<file path="src/rtl/axi_eth_tx_mux.sv">
// Round-robin Ethernet TX arbiter: grants one client, emits its 14-byte L2 header,
// forwards the client's payload and zero-pads short frames up to MIN_FRAME bytes.
module axi_eth_tx_mux #(
    parameter int N_PORTS   = 4,
    parameter int MIN_FRAME = 60,
    parameter int PAD_EN    = 1
) (
    input  logic                    clk,
    input  logic                    aresetn,
    input  logic [N_PORTS-1:0]      req,
    output logic [N_PORTS-1:0]      ack,
    input  logic [48*N_PORTS-1:0]   dst_mac,
    input  logic [48*N_PORTS-1:0]   src_mac,
    input  logic [16*N_PORTS-1:0]   ethertype,
    input  logic [8*N_PORTS-1:0]    s_axis_tdata,
    input  logic [N_PORTS-1:0]      s_axis_tlast,
    input  logic [N_PORTS-1:0]      s_axis_tvalid,
    output logic [N_PORTS-1:0]      s_axis_tready,
    output logic [7:0]              m_axis_tdata,
    output logic                    m_axis_tlast,
    output logic                    m_axis_tvalid,
    input  logic                    m_axis_tready,
    output logic                    busy,
    output logic [31:0]             tx_frames
);

    localparam int PW = (N_PORTS > 1) ? $clog2(N_PORTS) : 1;
    localparam logic [N_PORTS-1:0] ONE_HOT0 = 1;

    typedef enum logic [1:0] {
        IDLE    = 2'd0,
        HEADER  = 2'd1,
        PAYLOAD = 2'd2,
        PAD     = 2'd3
    } state_t;

    state_t            state;
    state_t            state_n;
    logic [PW-1:0]     grant;
    logic [PW-1:0]     pick;
    logic [PW-1:0]     cand;
    logic              found;
    int                idx;
    logic [10:0]       count;
    logic [10:0]       count_n;
    logic [10:0]       count_inc;
    logic [111:0]      hdr;
    logic [7:0]        hdr_byte;
    logic              long_enough;
    logic              beat;
    logic              frame_done;

    // Round-robin search starting one past the last granted port, with wrap.
    always_comb begin
        found = 1'b0;
        pick  = '0;
        cand  = '0;
        idx   = 0;
        for (int i = 1; i <= N_PORTS; i++) begin
            idx  = (int'(grant) + i) % N_PORTS;
            cand = PW'(idx);
            if (!found && req[cand]) begin
                found = 1'b1;
                pick  = cand;
            end
        end
    end

    // count doubles as the header byte index while in HEADER (0..13).
    always_comb begin
        hdr_byte = '0;
        for (int b = 0; b < 14; b++) begin
            if (count[3:0] == 4'(b)) hdr_byte = hdr[8*(13-b) +: 8];
        end
    end

    assign count_inc   = (count == 11'h7FF) ? count : count + 11'd1;
    assign long_enough = (PAD_EN == 0) || (({1'b0, count} + 12'd1) >= 12'(MIN_FRAME));
    assign busy        = (state != IDLE);

    // Handshake: a byte moves on a rising clk edge where tvalid && tready; a
    // sender holding tvalid keeps tdata/tlast stable until that edge.
    always_comb begin
        state_n       = state;
        count_n       = count;
        frame_done    = 1'b0;
        beat          = 1'b0;
        m_axis_tdata  = '0;
        m_axis_tlast  = 1'b0;
        m_axis_tvalid = 1'b0;
        s_axis_tready = '0;
        case (state)
            IDLE: begin
                if (found) begin
                    state_n = HEADER;
                    count_n = '0;
                end
            end
            HEADER: begin
                m_axis_tvalid = 1'b1;
                m_axis_tdata  = hdr_byte;
                if (m_axis_tready) begin
                    count_n = count_inc;
                    if (count == 11'd13) state_n = PAYLOAD;
                end
            end
            PAYLOAD: begin
                m_axis_tvalid        = s_axis_tvalid[grant];
                m_axis_tdata         = s_axis_tdata[8*grant +: 8];
                m_axis_tlast         = s_axis_tlast[grant] && long_enough;
                s_axis_tready[grant] = m_axis_tready;
                beat                 = s_axis_tvalid[grant] && m_axis_tready;
                if (beat) begin
                    count_n = count_inc;
                    if (s_axis_tlast[grant]) begin
                        if (long_enough) begin
                            state_n    = IDLE;
                            frame_done = 1'b1;
                        end else begin
                            state_n = PAD;
                        end
                    end
                end
            end
            PAD: begin
                m_axis_tvalid = 1'b1;
                m_axis_tlast  = (count == 11'(MIN_FRAME - 1));
                if (m_axis_tready) begin
                    count_n = count_inc;
                    if (m_axis_tlast) begin
                        state_n    = IDLE;
                        frame_done = 1'b1;
                    end
                end
            end
            default: state_n = IDLE;
        endcase
    end

    // grant also serves as the round-robin pointer; reset makes port 0 win first.
    always_ff @(posedge clk or negedge aresetn) begin
        if (!aresetn) begin
            state     <= IDLE;
            grant     <= PW'(N_PORTS - 1);
            count     <= '0;
            hdr       <= '0;
            ack       <= '0;
            tx_frames <= '0;
        end else begin
            state <= state_n;
            count <= count_n;
            ack   <= '0;
            if (state == IDLE && found) begin
                grant <= pick;
                ack   <= ONE_HOT0 << pick;
                hdr   <= {dst_mac[48*pick +: 48], src_mac[48*pick +: 48],
                          ethertype[16*pick +: 16]};
            end
            if (frame_done) tx_frames <= tx_frames + 32'd1;
        end
    end

endmodule

</file>
<file path="config.mk">
export PLATFORM = asap7
export DESIGN_NAME = axi_eth_tx_mux
export DESIGN_NICKNAME = d
export VERILOG_FILES = /design/src/rtl/axi_eth_tx_mux.sv
export SDC_FILE = /design/constraint.sdc
export NUM_CORES = 1
export LEC_CHECK = 0
export ABC_AREA = 0
export BUFFER_PORTS_ARGS = -buffer_cell BUFx4_ASAP7_75t_R
export CELL_PAD_IN_SITES_DETAIL_PLACEMENT = 1
export CELL_PAD_IN_SITES_GLOBAL_PLACEMENT = 1
export CORE_MARGIN = 0.5
export CORE_UTILIZATION = 42
export CORNER = TC
export DETAILED_ROUTE_END_ITERATION = 6
export PLACE_DENSITY_LB_ADDON = 0.1
export SETUP_SLACK_MARGIN = 5.0
export SLEW_MARGIN = 10
export SYNTH_ARGS = -nofsm -noshare
export SYNTH_HDL_FRONTEND = slang
export SYNTH_SLANG_ARGS = --single-unit
</file>
<file path="constraint.sdc">
# times in ps, capacitances in fF
create_clock -name clk -period 690 [get_ports clk]
set_input_delay 69 -clock clk [delete_from_list [all_inputs] [get_ports clk]]
set_output_delay 69 -clock clk [all_outputs]
set_load 2 [all_outputs]
</file>
* Word level (Yosys, flattened, before mapping) *
Cells that the tools add are included.

storage, ports and cells
  word-level logic and storage cells = 131
  bits of input ports = 495
  flip-flop bits (word level) = 163

cells by class
  $add $sub $neg = 7
  reduce and logical (&&, ||, !) cells = 16
  magnitude comparators = 7
  bitwise gates (word level) = 1
  $mul = 1
  equality and inequality tests = 27
  multiplexer cells = 61
  shifts and indexed selects = 5

operators with widths
  kind                                                                     count
  192-bit by 9-bit indexed part select with 48-bit output                  2
  8-bit 2-to-1 mux                                                         14
  64-bit by 7-bit indexed part select with 16-bit output                   1
  11-bit 2-to-1 mux                                                        4
  11-bit case mux with 3 select lines                                      1
  32-bit by 1-bit adder with 32-bit output (second input constant)         1
  32-bit by 6-bit indexed part select with 8-bit output                    1
  4-bit equality test (second input constant)                              6
  2-bit 2-to-1 mux                                                         12
  4-bit by 3-bit equality test with 1-bit output (second input constant)   4
  1-bit 2-to-1 mux                                                         16
  8-bit case mux with 2 select lines                                       1
  2-bit by 3-bit < comparator with 1-bit output (second input constant)    5
  2-bit inequality test (second input constant)                            7
  11-bit by 1-bit adder with 12-bit output (second input constant)         1
  1-bit binary-select mux with 2-bit select                                6
  12-bit by 6-bit >= comparator with 1-bit output (second input constant)  1
  11-bit by 1-bit adder with 11-bit output (second input constant)         1
  11-bit equality test (second input constant)                             1
  11-bit by 4-bit equality test with 1-bit output (second input constant)  1
  11-bit by 6-bit equality test with 1-bit output (second input constant)  1
  4-bit by 2-bit equality test with 1-bit output (second input constant)   2
  4-bit 2-to-1 mux                                                         2
  2-bit case mux with 4 select lines                                       1
  20 further kinds                                                         33

* Longest topological paths before layout *
Gate-level depths: netlist of the first run.

  depth in word-level cells = 16
  mapped depth = 10
  gate-level depth less buffers = 7

* Worst setup path after synthesis of the first run *
No wires, ideal clock.

  kind = register to register
  start = reg tx_frames[1]
  end = reg tx_frames[27]
  library setup time = 26.5 ps
  stages on the path, launching flop included = 9
  data arrival time = 369.1 ps
  path slack = 294.4 ps
  data required time = 663.5 ps
  clock period less this slack = 395.6 ps
  cells stage by stage = DFFASRHQNx1 > OR4x1 > OR4x1 > OR4x1 > OR2x2 > OR3x2 > BUFx6f > OR4x1 > XNOR2x1

between the ends
  cells in the longest elaborated chain, start to end = 1

ends and longest elaborated chain
  item                                      RTL line  source
  start: declaration                        24        output logic [31:0] tx_frames
  start signal: assignment                  159       if (frame_done) tx_frames <= tx_frames + 32'd1;
  32-bit by 1-bit adder with 32-bit output  159

Every way passes these cells.
A chain may end at the register's enable or synchronous reset.

* Worst setup path after layout of the first run *
  start = reg count[2]
  end = out m_axis_tdata[0]

between the ends
  cells in the longest elaborated chain, start to end = 16

ends and longest elaborated chain
  item                                    RTL line  source
  start: declaration                      44        logic [10:0] count;
  start signal: assignment                151       count <= count_n;
  4-bit zero test                         73        if (count[3:0] == 4'(b)) hdr_byte = hdr[8*(13-b) +: 8];
  8-bit 2-to-1 mux (13 in series)         73
  8-bit 2-to-1 mux (*)                    73
  8-bit case mux with 2 select lines (*)  92        case (state)
  end: declaration                        19        output logic [7:0] m_axis_tdata,

Every way passes the cells marked *; elsewhere a longest branch is shown, timed or not.

==> metrics.txt, run 1 <==
Die Area about 480 µm²; final worst-path cycle share between 80% and 90%; Worst Path Arrival between 500 and 600 ps; Crit-path slowest cell DFFASRHQNx1; Worst-Margin Slew roughly 310 ps; Mapped Area 183 µm²; XOR/XNOR Fraction of Synth Area approximately 2.7%; max_cap viols 0; Synth cell types 35; outcome completed; Final Critical Period approximately 570 ps; simple logic cell fraction of the synthesized area 28.2%; post-synthesis adder-cell area fraction 0%; FP Rows a little under 80; pwr dens ~3500 mW/mm²; gpl congestion ~0.61; P_leak about 220 nW; postcts setup bufs 0; CP Launch Point count[2]$_DFFE_PN0P_; Setup violations, final 0; Max Fanout on Critical Path 11; post-placement cell area ~240 µm²; Setup CP Type reg -> out; Final Max Tran Viols 0; width of the die approximately 22 µm; DR WL/cell around 2.7 µm; Synth area leaders DFFASRHQNx1 (34%), AND2x2 (12%), AO21x1 (9.6%); DRT iter0 DRCs around 530; RSZ-0062 raised after global routing false; Compound-Gate Fraction of Synth Area about 28%; skew final approximately 6.7 ps; Hold Fails Final Rpt 0; Final HPWL DP between 4000 and 5000 µm; Max Fclk ~1.7 GHz; most used cell, CP OA211x2; vias per cell 7.49; total power draw 0.860 mW; worst slew margin relative to its limit 4.30%; Ports 546; Congestion Overflow GR 0; Ys Warns 1; Mapped Cells roughly 1,400; share of the synthesized area in the top cell type 33.8%; via count 16,600; antenna cells 0; Buffers on Ports 545; global-route wire length before repair a little under 9000 µm; Synth area leader DFFASRHQNx1; Antenna Nets Post-Route 0; worst vdd ir 1.72 mV; Worst-Skew Late Latency between 80 and 90 ps; CP delay by family, top compound AO/OA/AOI/OAI gates; CP endpoint kind output port; synthesized area per cell 0.127 µm²; Worst R2R Path Depth 7; slowest stage delay, CP 97 ps; combinational cell fraction of total power a little over two fifths; final core utilization between 50% and 60%; Root Driver BUFx4; H-tree levels 4; CP Buf/Inv Count 2; Hold Crit Class in -> async; Syn-to-layout area delta 35.6%; post-route setup TNS 0 ps; post-route cell area approximately 250 µm²; number of remaining DRC errors 0; clock power share 28.5%; slack of the worst reg-to-reg path between 100 and 150 ps; Die Height about 22 µm; synthesis-stage register bit count between 150 and 200; overall global routing resource usage between 10% and 20%; worst-case clock buffer depth 2; pin count of the biggest net entering global routing between 150 and 200; CP cell instances INVx1 > OR3x1 > OA22x2 > OA211x2 > OA211x2 > AO221x1 > OAI21x1 > BUFx4; sw frac about 33%; r2r startpoint grant[0]$_DFFE_PN1P_; cts bufs inserted 17; final net count approximately 2,600; P_sw between 0.2 and 0.3 mW; Initial Util a little over two fifths; Worst Path Required around 620 ps; combinational family with the most area after synthesis compound AO/OA/AOI/OAI gates; drt pass-1 iters 5; CORE AREA approximately 430 µm²; Internal Pwr Total about 0.58 mW; number of global-route vias before repair 16,600; reg2reg end tx_frames[30]$_DFFE_PN0P_; Routed WL between 5000 and 6000 µm; Seq/Total Area, Yosys between 30% and 40%; Worst-path clk slew 21 ps; startpoint types flip-flop; clk sinks between 150 and 200; TritonCTS clock tree built; share of cells above drive strength 1 49.3%; sequential power share 27.6%
Yosys cell counts:
master / count
XNOR2x2: 27
OA21x2: 72
AO22x1: 24
AOI21x1: 5
OR5x1: 7
AND5x1: 2
AND4x1: 13
OAI22x1: 16
OA22x2: 25
XOR2x2: 1
AOI221x1: 1
BUFx6f: 2
OR2x6: 1
OA31x2: 1
BUFx2: 124
OA33x2: 3
OAI21x1: 11
NOR3x1: 1
OA211x2: 18
AO21x1: 201
OR3x1: 96
AND3x1: 12
OR3x2: 1
AND2x2: 256
NAND2x1: 80
DFFASRHQNx1: 163
NOR2x1: 67
TIEHIx1: 1
OR2x2: 22
AO32x1: 37
OR4x1: 20
INVx1: 69
OA222x2: 1
AO221x1: 59
XNOR2x1: 3
per-layer routing:
layer	share of wire (%)	global-route usage (%)	vias up	wire, µm
M2	34	30.8	8791	1990
M1	-	-	6167	-
M7	0.19	0.247	-	11
M5	8.7	7.72	4	512
M3	47	29.1	1249	2800
M4	10	4.84	430	609
M6	0	0.0132	4	0
cell usage in the layout (no fill, tap or decap), types with 20 or more instances in the layout:
master	netlist	layout
BUFx4	0	546
OR4x1	20	20
OR3x1	96	96
NAND2x1	80	80
NOR2x1	67	67
OR2x2	22	22
XNOR2x2	27	27
AO22x1	24	24
AO221x1	59	58
BUFx10	0	20
AND2x2	256	256
OA22x2	25	25
TIEHIx1	1	163
INVx1	69	69
AO21x1	201	201
DFFASRHQNx1	163	163
OA21x2	72	72
AO32x1	37	36
worst max-delay path by stage:
| stage | slack (ps) | depth (start not counted) | to |
|---|---|---|---|
| after floorplan | 294 | 8 | tx_frames[27]$_DFFE_PN0P_ |
| after global placement | 163 | 7 | tx_frames[30]$_DFFE_PN0P_ |
| after detailed placement | 154 | 7 | tx_frames[25]$_DFFE_PN0P_ |
| after CTS | 124 | 8 | m_axis_tdata[0] |
| after global routing | 107 | 8 | m_axis_tdata[0] |
| final | 117 | 8 | m_axis_tdata[0] |
through the flow:
| step | instances | worst slack (ps) | hold slack [ps] |
|---|---|---|---|
| 2_1_floorplan | 1604 | 294 | 42.3 |
| 3_3_place_gp | 2187 | 163 | 65.4 |
| 4_1_cts | 2220 | 124 | 4.27 |
| 6_report | 2222 | 117 | 7.99 |
| 5_1_grt | 2222 | 107 | 0.559 |
| 3_5_place_dp | 2187 | 154 | 65.6 |
area by class of cell:
cell class                 instances  area [µm²]
clock buffer                      20        3.85
clock inverter                    12        1.20
fill                            3292         185
inverter                          69        3.02
multi-input combinational       1083         109
sequential                       163        61.8
tap                              154        4.49
tie                              163        7.13
timing repair buffer             558        57.7
power by group through the flow:
stage | clock (mW) | combinational (mW) | sequential [mW]
finish | 0.245 | 0.377 | 0.238
global placement | 0 | 0.371 | 0.243
floorplan | 0 | 0.250 | 0.235
detailed placement | 0 | 0.373 | 0.243
global route | 0.255 | 0.391 | 0.238
CTS | 0.247 | 0.374 | 0.237
state kept, by name, indices dropped and copies added, names as in the netlist:
register	flops
tx_frames	32
state	2
ack	4
count	11
hdr	112
grant	2
kinds of logic (layout without fill, tap and decap cells):
family,after synthesis,after routing
buf+inv,195,659
flops,163,163
xor+xnor,31,31
other cells,1,163
compound gates,474,474
simple gates,578,578
what timing repair did:
item | in CTS | in global routing
gates resized for setup | 0 | 0
hold buffers | 1 | 0
hold endpoints to repair | 5 | 0
Note: power is estimated with default switching activity, not from simulation.
==> run 2, diff against run 1 <==
--- a/config.mk
+++ b/config.mk
@@ -10,7 +10,7 @@
 export CELL_PAD_IN_SITES_DETAIL_PLACEMENT = 1
 export CELL_PAD_IN_SITES_GLOBAL_PLACEMENT = 1
 export CORE_MARGIN = 0.5
-export CORE_UTILIZATION = 42
+export CORE_UTILIZATION = 35
 export CORNER = TC
 export DETAILED_ROUTE_END_ITERATION = 6
 export PLACE_DENSITY_LB_ADDON = 0.1
==> constraint.sdc (replaced) <==
# times in ps, capacitances in fF
create_clock -name clk -period 500 [get_ports clk]
set_input_delay 50 -clock clk [delete_from_list [all_inputs] [get_ports clk]]
set_output_delay 50 -clock clk [all_outputs]
set_load 2 [all_outputs]
==> run 2 against run 1 <==
  * Cell area up 3.3%
  * Combinational power up 46%
  * Cell count up 4.0%
  * Core utilization down 7.8 points
  * Highest routed layer is now M5
  * Global-route usage down 1.2 points
  * Via count up 2.5%
  * Hold slack worse by 1.1 ps
  * Worst setup slack worse by 100 ps
  * Sequential power up 34%
==> metrics.txt, run 2 (synthesis results as in run 1) <==
outcome completed; final net count 2,625 (+2.9%); Die Height 23.8 µm (+9.1%); worst vdd ir 3.41 mV (+98%); skew final 6.31 ps (-0.374 ps); number of global-route vias before repair 16,700 (+0.62%); Finished Layout Cells 2,310 (+4.0%); max reg flops 112 (unchanged); DR WL/cell 2.76 µm (+3.7%); CP endpoint kind output port; Worst Path Required 450 ps (-171 ps); uppermost layer routed M5; final worst-path cycle share between 90% and 100%; cts bufs inserted 17 (unchanged); startpoint types flip-flop; worst-case clock buffer depth 2 (unchanged); Max Fclk roughly 2.1 GHz; DRT iter0 DRCs 440 (-17%); Worst-Margin Slew 226 ps (-80.1 ps); leading cell type in the layout, fill and taps excluded BUFx4; clk sinks 163 (unchanged); Routed WL 6380 µm (+7.8%); number of remaining DRC errors 0 (unchanged); Antenna Nets Post-Route 0 (unchanged); Final HPWL DP 5060 µm (+9.4%); Placed Instances 2,216 (+1.3%); P_leak 233 nW (+4.5%); slack of the worst reg-to-reg path 42 ps (-105 ps); Hold Crit Class in -> async; drt pass-1 iters 4 (-1); TritonCTS clock tree built; Worst-path clk slew 14 ps (-7 ps); Final Max Tran Viols 0 (unchanged); vias per cell 7.38 (-1.5%); Final Critical Period around 480 ps; Worst Path Arrival 435 ps (-69 ps); commonest cells after routing, fill and taps aside BUFx4 (544), AND2x2 (256), AO21x1 (201), DFFASRHQNx1 (163), TIEHIx1 (163); Hold Fails Final Rpt 0 (unchanged); CP Launch Point count[1]$_DFFE_PN0P_; r2r startpoint grant[0]$_DFFE_PN1P_; gpl congestion 0.607 (-0.54%); Die Area 569 µm² (+19%); CORE AREA 517 µm² (+20%); RSZ-0062 raised after global routing true; Ports 546 (unchanged); Setup violations, final 0 (unchanged); Worst-Skew Late Latency 80 ps (-10 ps); pin count of the biggest net entering global routing 75 (-57%); pwr dens 5140 mW/mm² (+48%); wire length on M3 3040 µm (+8.6%); Buffers on Ports 545 (unchanged); global-route wire length before repair 9340 µm (+5.9%); width of the die 23.8 µm (+9.1%); via count 17,100 (+2.5%); largest registers hdr (112), tx_frames (32), count (11); Setup CP Type reg -> out; antenna cells 0 (unchanged); worst slew margin relative to its limit 29.3% (+25 points); max_cap viols 0 (unchanged); Root Driver BUFx8; M2 wire length 2210 µm (+11%); H-tree levels 4 (unchanged); share of cells above drive strength 1 51.3% (+2.0 points); Congestion Overflow GR 0 (unchanged); Syn-to-layout area delta 40.1%; post-route setup TNS 0 ps (unchanged); Max Fanout on Critical Path 11 (unchanged); FP Rows 84 (+9.1%); Initial Util 35.3% (-6.9 points); WL M4 571 µm (-6.2%); total power draw 1.31 mW (+53%); overall global routing resource usage 13.5% (-1.2 points); Largest Register hdr
run 2: changes by cell type in the layout (fill, tap and decap cells not counted), moves of 4 or more:
cell     change
INVx6        -5
BUFx6f       +5
OR3x2        +4
BUFx3       +17
OR3x1        -4
BUFx10      -14
BUFx2       +55
BUFx16f     +15
run 2: path summary, 6_finish.rpt:
check | end | depth (start not counted)
max in group asynchronous | hdr[89]$_DFFE_PN0P_ | 4
min in group clk | hdr[100]$_DFFE_PN0P_ | 3
worst max-delay path | m_axis_tdata[0] | 9
worst min-delay path | tx_frames[18]$_DFFE_PN0P_ | 3
worst max register to register | hdr[80]$_DFFE_PN0P_ | 8
worst min register to register | tx_frames[31]$_DFFE_PN0P_ | 2
run 2: per-stage QoR:
stage	instance area [µm²]	setup WS (ps)	utilization, %	hold WS [ps]
3_3_place_gp	244	68.3	47.2	66.9
3_5_place_dp	244	65.0	47.2	66.6
6_report	256	15.4	49.5	6.86
2_1_floorplan	190	104	-	23.3
4_1_cts	256	10.5	49.5	9.86
5_1_grt	256	0.476	49.5	4.21
run 2: routing by layer:
metal,GRT usage (%),vias to the layer above
M4,4.31,410
M3,26.9,1182
M5,6.96,0
M6,0,0
M1,-,6314
M2,28.1,9147
M7,0,-
run 2: worst max-delay path, stage by stage, from the launching register on:
cell,delay [ps]
DFFASRHQNx1,55
BUFx3,32
OR2x6,34
OR3x2,51
OA22x2,32
OA211x2,34
OA211x2,35
AO221x1,35
OAI21x1,14
BUFx4,29
run 2: final cells by class:
class | count | area, µm²
Fill cell | 3654 | 261
Multi-Input combinational cell | 1083 | 109
Timing Repair Buffer | 633 | 63.2
Sequential cell | 163 | 61.8
Tie cell | 163 | 7.13
Clock buffer | 22 | 6.20
Tap cell | 168 | 4.90
Inverter | 69 | 3.03
Clock inverter | 9 | 1.02
run 2: timing repair:
item / in CTS / in global routing
setup endpoints to repair: 6 / 3
hold buffers: 56 / 0
setup buffers: 7 / 0
hold endpoints to repair: 111 / 0
resized for setup: 2 / 3
run 2: where the power goes:
part | internal [mW] | leakage (nW) | switching (mW) | total (mW)
Clock | 0.270 | 10.7 | 0.175 | 0.445
Sequential | 0.313 | 31.2 | 0.00650 | 0.320
Combinational | 0.325 | 191 | 0.225 | 0.550
